### config.mk
export PLATFORM = asap7
export DESIGN_NAME = lvds_pair_packer
export DESIGN_NICKNAME = d
export VERILOG_FILES = /design/src/rtl/lvds_pair_packer.sv
export SDC_FILE = /design/constraint.sdc
export NUM_CORES = 1
export LEC_CHECK = 0
export BUFFER_PORTS_ARGS = -buffer_cell BUFx2_ASAP7_75t_R
export CAP_MARGIN = 20
export CORE_MARGIN = 1.5
export CORE_UTILIZATION = 56
export CORNER = WC
export DETAILED_ROUTE_END_ITERATION = 8
export PLACE_DENSITY = 0.75
export RECOVER_POWER = 100
export SYNTH_ARGS = -nofsm -noshare
export SYNTH_HDL_FRONTEND = slang
export SYNTH_SLANG_ARGS = --single-unit
### constraint.sdc
# times in ps, capacitances in fF
create_clock -name I_clk -period 565 [get_ports I_clk]
set_clock_uncertainty 20 [all_clocks]
set_input_delay 56.5 -clock I_clk [delete_from_list [all_inputs] [get_ports I_clk]]
set_output_delay 56.5 -clock I_clk [all_outputs]
set_load 3 [all_outputs]
### src/rtl/lvds_pair_packer.sv
// lvds_pair_packer: buffers a byte stream and emits it as byte pairs on two LVDS lanes, preceded by a training burst and a sync word
// Ports:
//   I_clk, I_rst         clock, synchronous active-high reset
//   I_valid, I_data      input byte stream, no backpressure
//   I_train_req          one-cycle pulse: restart training and flush buffered bytes
//   O_ch0_data           older byte of each pair, or TRAIN/SYNC/IDLE word
//   O_ch1_data           newer byte of each pair, or TRAIN/SYNC/IDLE word
//   O_train_active       high while the outputs carry TRAIN_WORD or SYNC_WORD
//   O_ovf                sticky drop flag when LVDS_PACK_OVF_STATUS_EN is defined, else constant 0
module lvds_pair_packer #(
  parameter int FIFO_DEPTH = 16,
  parameter int TRAIN_LEN = 64,
  parameter logic [7:0] TRAIN_WORD = 8'hE3,
  parameter logic [7:0] SYNC_WORD = 8'hBC,
  parameter logic [7:0] IDLE_WORD = 8'h00
) (
  input  logic       I_clk,
  input  logic       I_rst,
  input  logic       I_valid,
  input  logic [7:0] I_data,
  input  logic       I_train_req,
  output logic [7:0] O_ch0_data,
  output logic [7:0] O_ch1_data,
  output logic       O_train_active,
  output logic       O_ovf
);
  localparam int PW = $clog2(FIFO_DEPTH);
  typedef enum logic [1:0] {S_TRAIN, S_SYNC, S_PAYLOAD} state_t;
  state_t r_state;
  logic [7:0] r_cnt;
  logic [7:0] r_mem [FIFO_DEPTH];
  logic [PW-1:0] r_wr, r_rd;
  logic [PW:0] r_count;
  logic w_pop, w_push;
  logic [7:0] w_cnt;
  always_comb begin
    w_pop = r_state == S_PAYLOAD && r_count >= (PW+1)'(2) && !I_train_req;
    w_push = I_valid && (r_count < (PW+1)'(FIFO_DEPTH) || w_pop);
    // a training request counts as the first cycle of a fresh burst
    w_cnt = I_train_req ? 8'd0 : r_cnt;
  end
  always_ff @(posedge I_clk)
    if (w_push && !I_train_req) r_mem[r_wr] <= I_data;
  always_ff @(posedge I_clk) begin
    if (I_rst) begin
      r_state <= S_TRAIN;
      r_cnt <= 8'd0;
      r_wr <= '0;
      r_rd <= '0;
      r_count <= '0;
      O_ch0_data <= 8'h00;
      O_ch1_data <= 8'h00;
      O_train_active <= 1'b1;
    end else begin
      if (I_train_req) begin
        r_wr <= '0;
        r_rd <= '0;
        r_count <= '0;
      end else begin
        if (w_push) r_wr <= r_wr + PW'(1);
        if (w_pop) r_rd <= r_rd + PW'(2);
        r_count <= r_count + {{PW{1'b0}}, w_push} - (w_pop ? (PW+1)'(2) : '0);
      end
      if (I_train_req || r_state == S_TRAIN) begin
        O_ch0_data <= TRAIN_WORD;
        O_ch1_data <= TRAIN_WORD;
        O_train_active <= 1'b1;
        r_cnt <= w_cnt + 8'd1;
        r_state <= w_cnt == 8'(TRAIN_LEN - 1) ? S_SYNC : S_TRAIN;
      end else if (r_state == S_SYNC) begin
        O_ch0_data <= SYNC_WORD;
        O_ch1_data <= SYNC_WORD;
        O_train_active <= 1'b1;
        r_state <= S_PAYLOAD;
      end else begin
        O_ch0_data <= w_pop ? r_mem[r_rd] : IDLE_WORD;
        O_ch1_data <= w_pop ? r_mem[r_rd + PW'(1)] : IDLE_WORD;
        O_train_active <= 1'b0;
      end
    end
  end
`ifdef LVDS_PACK_OVF_STATUS_EN
  logic r_ovf;
  // bytes discarded by a training flush are not overflows
  always_ff @(posedge I_clk)
    if (I_rst) r_ovf <= 1'b0;
    else if (I_valid && !w_push && !I_train_req) r_ovf <= 1'b1;
  assign O_ovf = r_ovf;
`else
  assign O_ovf = 1'b0;
`endif
endmodule
==> results of run 1 <==
[final cells by class]
class / count / area, µm²
fill: 1012 / 78.16
multi-input combinational: 569 / 54.65
sequential: 170 / 49.59
clock buffer: 24 / 5.745
timing repair buffer: 58 / 4.316
tap: 104 / 3.033
inverter: 68 / 2.989
clock inverter: 7 / 0.8748
tie: 1 / 0.04374
[logic make-up after synthesis]
| family | Yosys count | synth area share [%] |
|---|---|---|
| and+or+nand+nor | 300 | 23.97 |
| AOI/OAI and AO/OA | 257 | 22.76 |
| DFF | 170 | 43.65 |
| buffers and inverters | 140 | 7.895 |
| xor gates and xnor gates | 12 | 1.694 |
| other | 1 | 0.03851 |
[metrics by stage]
stage / total power [mW] / hold slack, ps / util, %
after floorplan: 0.3512 / 49.22 / -
after global placement: 0.3570 / 76.14 / 57.14
after detailed placement: 0.3577 / 75.55 / 57.14
after CTS: 0.6358 / 0.3279 / 60.94
after global routing: 0.6479 / 2.391 / 60.80
final: 0.6343 / 6.701 / 60.80
[cell usage after synthesis]
library cell,number
XNOR2x2_ASAP7_75t_R,7
AND5x1_ASAP7_75t_R,1
AO22x1_ASAP7_75t_R,4
AOI211x1_ASAP7_75t_R,3
AND2x2_ASAP7_75t_R,72
AO32x1_ASAP7_75t_R,7
AND4x1_ASAP7_75t_R,5
BUFx2_ASAP7_75t_R,40
AOI221x1_ASAP7_75t_R,4
INVx1_ASAP7_75t_R,67
AOI22x1_ASAP7_75t_R,9
OR5x1_ASAP7_75t_R,5
AND3x1_ASAP7_75t_R,34
BUFx3_ASAP7_75t_R,26
OA21x2_ASAP7_75t_R,53
AND5x2_ASAP7_75t_R,2
BUFx6f_ASAP7_75t_R,3
OR4x1_ASAP7_75t_R,4
NAND2x1_ASAP7_75t_R,47
AOI21x1_ASAP7_75t_R,9
INVx2_ASAP7_75t_R,1
AO221x1_ASAP7_75t_R,4
OAI21x1_ASAP7_75t_R,3
OA211x2_ASAP7_75t_R,13
AO21x1_ASAP7_75t_R,148
AND2x4_ASAP7_75t_R,1
NOR2x1_ASAP7_75t_R,74
TIELOx1_ASAP7_75t_R,1
OR3x1_ASAP7_75t_R,32
OR2x2_ASAP7_75t_R,20
DFFHQNx1_ASAP7_75t_R,170
NOR2x2_ASAP7_75t_R,1
NOR3x1_ASAP7_75t_R,2
BUFx4f_ASAP7_75t_R,3
XOR2x2_ASAP7_75t_R,5
[layer usage]
layer	vias to the layer above	global-route usage (%)	wire length, µm
M1	2944	-	-
M2	4002	21.54	891
M3	416	16.78	1006
M4	36	2.474	210
M5	0	1.975	34
M6	0	0	0
M7	-	0	0
[worst min-delay path: cells and delay by family]
kind          cells  cell delay (ps)
simple gates      1               35
buf+inv           3               81
[registers in the layout, indices dropped and copies added, names as in the netlist, named ones only]
register	count
r_wr	4
r_mem	128
r_rd	3
O_ch0_data	8
r_count	5
r_state	2
O_train_active	1
r_cnt	8
O_ch1_data	8
[how the worst max path moves through the flow]
stage | endpoint | slack [ps] | cells past startpoint
after global placement | r_mem[11][4] | 93 | 4
after detailed placement | r_mem[11][7] | 83 | 4
after floorplan | r_mem[15][5] | 146 | 7
final | r_mem[5][5] | 68 | 5
after CTS | r_mem[11][7] | 78 | 4
after global routing | r_mem[5][5] | 51 | 5
[power by group]
group | leakage [nW] | switching, mW | total [mW] | internal [mW]
combinational | 977 | 0.0207 | 0.0467 | 0.0250
sequential | 516 | 0.00643 | 0.303 | 0.296
clock | 134 | 0.108 | 0.285 | 0.177
[repair_timing]
action | in CTS | in global routing
hold buffers | 13 | 1
setup buffers | 0 | 0
hold endpoints to repair | 101 | 1
==> impl_summary.log, run 1 <==
INFO  metric detail_route.iter0.violations = roughly 220
INFO  metric tns = 0 ps
INFO  metric syn-cell-area = ~110 µm²
INFO  metric r2r_slack = between 60 and 70 ps
INFO  metric whs_path_cells = 4
INFO  metric postRouteAntennaNets = 0
INFO  metric cts_tree = built
INFO  metric clockBufferDepth = 2
INFO  metric final.min_clock_period = just under 500 ps
INFO  metric cts_root_buffer = BUFx4_ASAP7_75t_R
INFO  metric final_cell_mix = DFFHQNx1_ASAP7_75t_R, AO21x1_ASAP7_75t_R, NOR2x1_ASAP7_75t_R
INFO  metric ys_top_cells_by_area = DFFHQNx1_ASAP7_75t_R, AO21x1_ASAP7_75t_R, NOR2x1_ASAP7_75t_R
INFO  metric yosys_top_cell_area_share = ~44%
INFO  metric critical_path.cell_chain = INVx1, AO21x1, AND5x1, AND2x2, OA21x2
INFO  metric ctsHtreeMaxLevel = 4
INFO  metric ys_warn_count = 1
INFO  metric syn_area_per_cell = approximately 0.13 µm²
INFO  metric rsz_0062_raised_after_global_routing = no
INFO  metric worst_slew_margin_rel = 35.31%
INFO  metric synth_top_cell_by_area = DFFHQNx1_ASAP7_75t_R
INFO  metric die_height = roughly 17 µm
INFO  metric io-pin-count = 30
INFO  metric first_global_vias = ~6800
INFO  metric grt_use_total = 8.773%
INFO  metric power.density = 5232 nW/µm²
INFO  metric cp.arrival = slightly below 600 ps
INFO  metric path_max_fanout = 10
INFO  metric end_kind = flip-flop
INFO  metric worstPathRequired = 648 ps
INFO  metric routed-via-count = between 7000 and 8000
INFO  metric postPlaceCellArea = 113.9 µm²
INFO  metric yosysSeqAreaShare = 43.65%
INFO  metric maxClockFrequency = 2010 MHz
INFO  metric synth_cell_types = 35
INFO  metric layout.cell_area.non_filler = 121.2 µm²
INFO  metric proportion_of_layout_cells_with_a_drive_suffix_above_1 = 29.32%
INFO  metric grt_max_degree = 35
INFO  metric placement.io_buffers = 28
INFO  metric drv_slew = 0
INFO  metric run_status = finished, final reports clean
INFO  metric setup.worst_path.class = flip-flop to flip-flop
INFO  metric area_delta_synth_final = 6.740%
INFO  metric ff2ff_path_depth = 5
INFO  metric irDropWorstVdd = ~0.0022 V
INFO  metric placementRows = 52
INFO  metric clock_transition_at_the_registers_of_the_reported_paths = 26 ps
INFO  metric finalHoldViolCount = 0
INFO  metric ys_seq_elements = 170
INFO  metric synth.net_count = 892
INFO  metric cp-start-kind = flip-flop
INFO  metric die_w = 17.24 µm
INFO  metric cts_resized = 0
INFO  metric via_per_inst = about 7.4
INFO  metric core-area = roughly 200 µm²
INFO  metric regToRegStartpoint = r_state[1]
INFO  metric detailedRoute.firstPassIterationCount = 4
INFO  metric fin_nets = 897
INFO  metric final_critical_path_setup_slack = ~68 ps
INFO  metric antenna_cells_inserted = 0
INFO  metric post_layout_nonfiller_instances = about 1000
INFO  metric timing.max_cap.violations = 0
INFO  metric timing.critical_path.slowest_cell_delay = roughly 120 ps
INFO  metric worst_slew_pin_slew = a little over 200 ps
INFO  metric critPathTopFamily = simple AND/OR/NAND/NOR gates
INFO  metric gp_congestion = 0.5745
INFO  metric post_drt_wl_per_cell = approximately 2.1 µm
INFO  metric timing.critical_path.slowest_stage_cell = DFFHQNx1_ASAP7_75t_R
INFO  metric routed_wl = 2.142 mm
INFO  metric min_period_over_period = 88.03%
INFO  metric globalRoute.totalOverflow = 0
INFO  metric layout_commonest_cell = DFFHQNx1_ASAP7_75t_R
INFO  metric pre_cts_slack = 83.00 ps
INFO  metric worstReg2RegEnd = r_mem[5][5]
INFO  metric initial_utilization = 56.96%
INFO  metric post-dp-hpwl = roughly 1.5 mm
INFO  metric cellLeakagePower = around 1600 nW
INFO  metric whs_endpoint = r_cnt[4]
INFO  metric hold_start = I_train_req
INFO  metric worst_hold_path_type = primary input to flip-flop
INFO  metric tritoncts_num_sinks = 170
INFO  metric worst-path-buf-inv = 1
INFO  metric synthCells = 880
INFO  metric global_route_wire_length_before_repair = 3.402 mm
INFO  metric dp.cells = 956
INFO  metric worst_skew_pair.late_latency = between 100 and 150 ps
INFO  metric route.detailed.drc = 0
INFO  metric cts_inserted_buffers = 17
INFO  metric finalSetupViolations = 0
INFO  metric floorplan.die_area = 297.3 µm²
INFO  metric critical_path.startpoint = r_state[1]
Power figures use the tool's default switching activity.
==> run 2, diff against run 1 <==
--- a/config.mk
+++ b/config.mk
@@ -12,7 +12,8 @@
 export CORNER = WC
 export DETAILED_ROUTE_END_ITERATION = 8
 export PLACE_DENSITY = 0.75
-export RECOVER_POWER = 100
+export RECOVER_POWER = 50
+export REMOVE_ABC_BUFFERS = 1
 export SYNTH_ARGS = -nofsm -noshare
 export SYNTH_HDL_FRONTEND = slang
 export SYNTH_SLANG_ARGS = --single-unit
==> run 2 against run 1 <==
- non-clock buffer count down 1
- sequential share of layout area is 0.16 points lower
- hold slack gained 1.3 ps
- cell area up 0.40%
- wire length rose by 0.47%
- setup slack lost 9.7 ps
- core utilization increased by 0.24 points
- total power down 0.73%
- global-route usage rose by 0.094 points
- critical path depth did not move
- critical endpoint is now r_mem[5][0]
==> impl_summary.log, run 2 (synthesis results as in run 1) <==
INFO  metric run_status = finished, final reports clean
INFO  metric post_layout_nonfiller_instances = ~1000
INFO  metric worst_slew_margin_rel = about 23%
INFO  metric cts_root_buffer = BUFx4_ASAP7_75t_R
INFO  metric top_register = r_mem
INFO  metric postRouteAntennaNets = 0
INFO  metric final.min_clock_period = 507.1 ps
INFO  metric grt_busiest_layer = M2
INFO  metric placement.io_buffers = 28
INFO  metric cts_resized = 0
INFO  metric critical_path.cell_chain = INVx1, AO21x1, AND5x1, AND2x2, OA21x2
INFO  metric maxClockFrequency = just under 2000 MHz
INFO  metric cts_hold_repair.buffers = 14
INFO  metric cts_setup_buffers = 0
INFO  metric worst_hold_path_type = primary input to flip-flop
INFO  metric timing.critical_path.slowest_cell_delay = 124 ps
INFO  metric grtUsagem4 = approximately 1.7%
INFO  metric drv_slew = 0
INFO  metric timing.critical_path.slowest_stage_cell = DFFHQNx1_ASAP7_75t_R
INFO  metric cp-start-kind = flip-flop
INFO  metric via_per_inst = about 7.5
INFO  metric global_route.usage.m2 = 21.97%
INFO  metric initial_utilization = 56.96%
INFO  metric routed_wl = 2.152 mm
INFO  metric finalHoldViolCount = 0
INFO  metric core-area = 199.4 µm²
INFO  metric worst_slew_pin_slew = 247.5 ps
INFO  metric placementRows = 52
INFO  metric io-pin-count = 30
INFO  metric floorplan.die_area = 297.3 µm²
INFO  metric clockBufferDepth = 2
INFO  metric clock_transition_at_the_registers_of_the_reported_paths = 28 ps
INFO  metric fin_nets = around 900
INFO  metric largest_reg_flops = 128
INFO  metric layout_commonest_cell = DFFHQNx1_ASAP7_75t_R
INFO  metric min_period_over_period = about nine tenths
INFO  metric detail_route.iter0.violations = 237
INFO  metric grt_max_degree = 36
INFO  metric path_max_fanout = 10
INFO  metric routed-via-count = ~7500
INFO  metric ctsHtreeMaxLevel = 4
INFO  metric route.detailed.drc = 0
INFO  metric global_route_wire_length_before_repair = 3.442 mm
INFO  metric post-dp-hpwl = 1.444 mm
INFO  metric timing.max_cap.violations = 0
INFO  metric cts_inserted_buffers = 17
INFO  metric dp.cells = 955
INFO  metric ff2ff_path_depth = 5
INFO  metric final_cell_mix = DFFHQNx1_ASAP7_75t_R, AO21x1_ASAP7_75t_R, NOR2x1_ASAP7_75t_R
INFO  metric die_w = 17.24 µm
INFO  metric cellLeakagePower = 1617 nW
INFO  metric proportion_of_layout_cells_with_a_drive_suffix_above_1 = 29.43%
INFO  metric area_delta_synth_final = 7.163%
INFO  metric use_m3 = around 18%
INFO  metric power.density = 5173 nW/µm²
INFO  metric die_height = approximately 17 µm
INFO  metric first_global_vias = a little under 7000
INFO  metric antenna_cells_inserted = 0
INFO  metric post_drt_wl_per_cell = 2.150 µm
INFO  metric tritoncts_num_sinks = 170
INFO  metric grt_use_total = 8.868%
INFO  metric p_total = 0.6297 mW
INFO  metric irDropWorstVdd = 0.001963 V
INFO  metric setup.worst_path.class = flip-flop to flip-flop
INFO  metric detailedRoute.firstPassIterationCount = 4
INFO  metric worstPathRequired = 648 ps
INFO  metric whs_path_cells = 3
INFO  metric rsz_0062_raised_after_global_routing = no
INFO  metric gp_congestion = slightly above 0.6
INFO  metric worst_skew_pair.late_latency = 127 ps
INFO  metric finalSetupViolations = 0
INFO  metric tns = 0 ps
INFO  metric cp.arrival = between 500 and 600 ps
INFO  metric globalRoute.totalOverflow = 0
INFO  metric cts_tree = built
INFO  metric fin_worst_hold_slack = between 7 and 8 ps
INFO  metric end_kind = flip-flop
run 2: per-stage QoR:
stage	util (%)	cell area (µm²)	worst slack (ps)
2_1_floorplan	-	107.6	-34.34
3_3_place_gp	57.07	113.8	95.46
3_5_place_dp	57.07	113.8	84.85
4_1_cts	61.14	121.9	80.01
5_1_grt	61.04	121.7	51.14
6_report	61.04	121.7	57.93
run 2: final timing paths:
kind	start	to	slack [ps]
min reg2reg	r_mem[3][4]	r_mem[3][4]	77
max reg2reg	r_state[1]	r_mem[5][0]	58
min	I_data[1]	r_mem[6][1]	8
max	r_state[1]	r_mem[5][0]	58
run 2: metal layers:
metal | up-vias | wire (µm)
M3 | 470 | 1034
M7 | - | 0
M6 | 0 | 0
M1 | 2943 | -
M5 | 0 | 37
M2 | 4052 | 855
M4 | 39 | 225
run 2: critical path: cells and delay by family (launching register included):
family | cells | cell delay (ps)
flops | 1 | 124
buf+inv | 1 | 32
simple gates | 2 | 188
compound gates | 2 | 117
run 2: power by group:
| group | total, mW | leakage [nW] | internal [mW] | switching (mW) |
|---|---|---|---|---|
| registers | 0.303 | 516 | 0.296 | 0.00657 |
| clock network | 0.280 | 129 | 0.166 | 0.114 |
| logic | 0.0472 | 972 | 0.0250 | 0.0213 |
run 2: cell type report:
cell class | count | area, µm²
clock buffers | 23 | 5.307
multi-input cells | 569 | 54.82
flip-flops and latches | 170 | 49.59
inverters | 68 | 2.989
tie cells | 1 | 0.04374
clock inverters | 9 | 1.779
fillers | 999 | 77.68
well taps | 104 | 3.033
repair buffers | 57 | 4.155
==> run 3, diff against run 2 <==
--- a/config.mk
+++ b/config.mk
@@ -11,7 +11,7 @@
 export CORE_UTILIZATION = 56
 export CORNER = WC
 export DETAILED_ROUTE_END_ITERATION = 8
-export PLACE_DENSITY = 0.75
+export PLACE_DENSITY = 0.78
 export RECOVER_POWER = 50
 export REMOVE_ABC_BUFFERS = 1
 export SYNTH_ARGS = -nofsm -noshare
==> constraint.sdc (replaced) <==
# times in ps, capacitances in fF
create_clock -name I_clk -period 429 [get_ports I_clk]
set_clock_uncertainty 20 [all_clocks]
set_input_delay 42.9 -clock I_clk [delete_from_list [all_inputs] [get_ports I_clk]]
set_output_delay 42.9 -clock I_clk [all_outputs]
set_load 3 [all_outputs]
==> run 3 against run 2 <==
- cell count is 4.3% higher
- die area unchanged
- via count increased by 0.89%
- cell area up 1.7%
- combinational power rose by 36%
- sequential cell count unchanged
- critical endpoint is now O_ch0_data[6]
==> impl_summary.log, run 3 (synthesis results as in run 1) <==
INFO  metric run_status = finished, final reports clean
INFO  metric global_route_wire_length_before_repair = 3.385 mm
INFO  metric globalRoute.totalOverflow = 0
INFO  metric worst_skew_pair.late_latency = 126 ps
INFO  metric r2r_slack = 8 ps
INFO  metric ctsHtreeMaxLevel = 4
INFO  metric die_height = 17.24 µm
INFO  metric cellLeakagePower = roughly 1700 nW
INFO  metric cts_setup_buffers = 0
INFO  metric gp_congestion = 0.5696
INFO  metric fin_worst_hold_slack = 3.487 ps
INFO  metric clock_transition_at_the_registers_of_the_reported_paths = around 25 ps
INFO  metric dp.cells = 989
INFO  metric rsz_0062_raised_after_global_routing = no
INFO  metric via_per_inst = approximately 7.3
INFO  metric route.detailed.drc = 0
INFO  metric ff2ff_path_depth = 6
INFO  metric final_critical_path_setup_slack = 8.307 ps
INFO  metric final_cell_mix = DFFHQNx1_ASAP7_75t_R, AO21x1_ASAP7_75t_R, BUFx2_ASAP7_75t_R
INFO  metric clockBufferDepth = 2
INFO  metric cts_root_buffer = BUFx4_ASAP7_75t_R
INFO  metric die_w = about 17 µm
INFO  metric postPlaceCellArea = 117.2 µm²
INFO  metric p_total = 0.7787 mW
INFO  metric finalHoldViolCount = 0
INFO  metric post_drt_wl_per_cell = roughly 2.0 µm
INFO  metric end_kind = flip-flop
INFO  metric tritoncts_num_sinks = 170
INFO  metric worst_slew_pin_slew = between 100 and 150 ps
INFO  metric pre_cts_slack = 24.71 ps
INFO  metric tns = 0 ps
INFO  metric worstReg2RegEnd = O_ch0_data[6]
INFO  metric layout_commonest_cell = DFFHQNx1_ASAP7_75t_R
INFO  metric finalSetupViolations = 0
INFO  metric detailedRoute.firstPassIterationCount = 4
INFO  metric core-area = 199.4 µm²
INFO  metric grt_max_degree = 33
INFO  metric whs_endpoint = O_ch0_data[0]
INFO  metric cp-start-kind = flip-flop
INFO  metric final_util = 62.06%
INFO  metric initial_utilization = roughly 57%
INFO  metric worst_hold_path_type = primary input to flip-flop
INFO  metric postRouteAntennaNets = 0
INFO  metric timing.max_cap.violations = 0
INFO  metric whs_path_cells = 4
INFO  metric min_period_over_period = 98.06%
INFO  metric area_delta_synth_final = 8.947%
INFO  metric top_register = r_mem
INFO  metric placementRows = 52
INFO  metric grt_use_total = 8.738%
INFO  metric placement.io_buffers = 28
INFO  metric routed-via-count = 7571
INFO  metric power.density = roughly 6300 nW/µm²
INFO  metric post-dp-hpwl = roughly 1.4 mm
INFO  metric floorplan.die_area = between 200 and 300 µm²
INFO  metric n_fill_cell = between 1000 and 1500
INFO  metric drv_slew = 0
INFO  metric post_layout_nonfiller_instances = 1044
INFO  metric largest_reg_flops = 128
INFO  metric hold_start = I_rst
INFO  metric irDropWorstVdd = between 0.002 and 0.003 V
INFO  metric maxClockFrequency = 2377 MHz
INFO  metric cp.arrival = 501 ps
INFO  metric cts_inserted_buffers = 17
INFO  metric cts_tree = built
INFO  metric worst_slew_margin_rel = 56.95%
INFO  metric final.min_clock_period = 420.7 ps
INFO  metric proportion_of_layout_cells_with_a_drive_suffix_above_1 = 32.87%
INFO  metric routed_wl = 2.137 mm
INFO  metric worstPathRequired = 510 ps
INFO  metric layout.cell_area.non_filler = 123.7 µm²
INFO  metric detail_route.iter0.violations = 125
INFO  metric io-pin-count = 30
INFO  metric antenna_cells_inserted = 0
INFO  metric path_max_fanout = 32
INFO  metric setup.worst_path.class = flip-flop to flip-flop
INFO  metric fin_nets = 940
INFO  metric first_global_vias = 6671
## run 3: timing repair
| item | 4_1_cts | 5_1_grt |
|---|---|---|
| endpoints found under the hold margin | 125 | 6 |
| hold buffers | 21 | 3 |
| setup endpoints to repair | 0 | 2 |
| resized for setup | 0 | 1 |
## run 3: layout make-up
cell class	instances	area [µm²]	area share, %
multi-input cells	569	54.82	44.30
flip-flops and latches	170	49.59	40.07
repair buffers	101	8.004	6.469
clock buffers	24	4.593	3.712
well taps	104	3.033	2.451
inverters	68	3.018	2.439
clock inverters	7	0.6415	0.5184
tie cells	1	0.04374	0.03535
## run 3: worst max-delay path, cell delays in order, from the launching register on
cell,delay [ps]
DFFHQNx1_ASAP7_75t_R,87
BUFx3_ASAP7_75t_R,68
OR2x2_ASAP7_75t_R,54
OA211x2_ASAP7_75t_R,52
AO21x1_ASAP7_75t_R,38
AOI221x1_ASAP7_75t_R,26
AO21x1_ASAP7_75t_R,40
## run 3: how the worst max path moves through the flow
stage,start,end,depth (start not counted)
floorplan,r_rd[1],O_ch1_data[6],5
global placement,flip-flop,O_ch0_data[1],6
detailed placement,flip-flop,O_ch0_data[1],6
CTS,flip-flop,O_ch0_data[7],5
global route,r_state[1],r_count[4],6
finish,flip-flop,O_ch0_data[6],6
## run 3: layer usage
metal | wire [µm] | GRT usage, %
M7 | 0 | 0
M5 | 38 | 2.042
M6 | 0 | 0
M4 | 184 | 1.550
M3 | 1023 | 16.90
M2 | 890 | 21.99
## run 3: where the power goes
| group | internal [mW] | leakage (nW) | switching (mW) |
|---|---|---|---|
| sequential | 0.390 | 516 | 0.00837 |
| combinational | 0.0346 | 1080 | 0.0286 |
| clock | 0.179 | 104 | 0.137 |
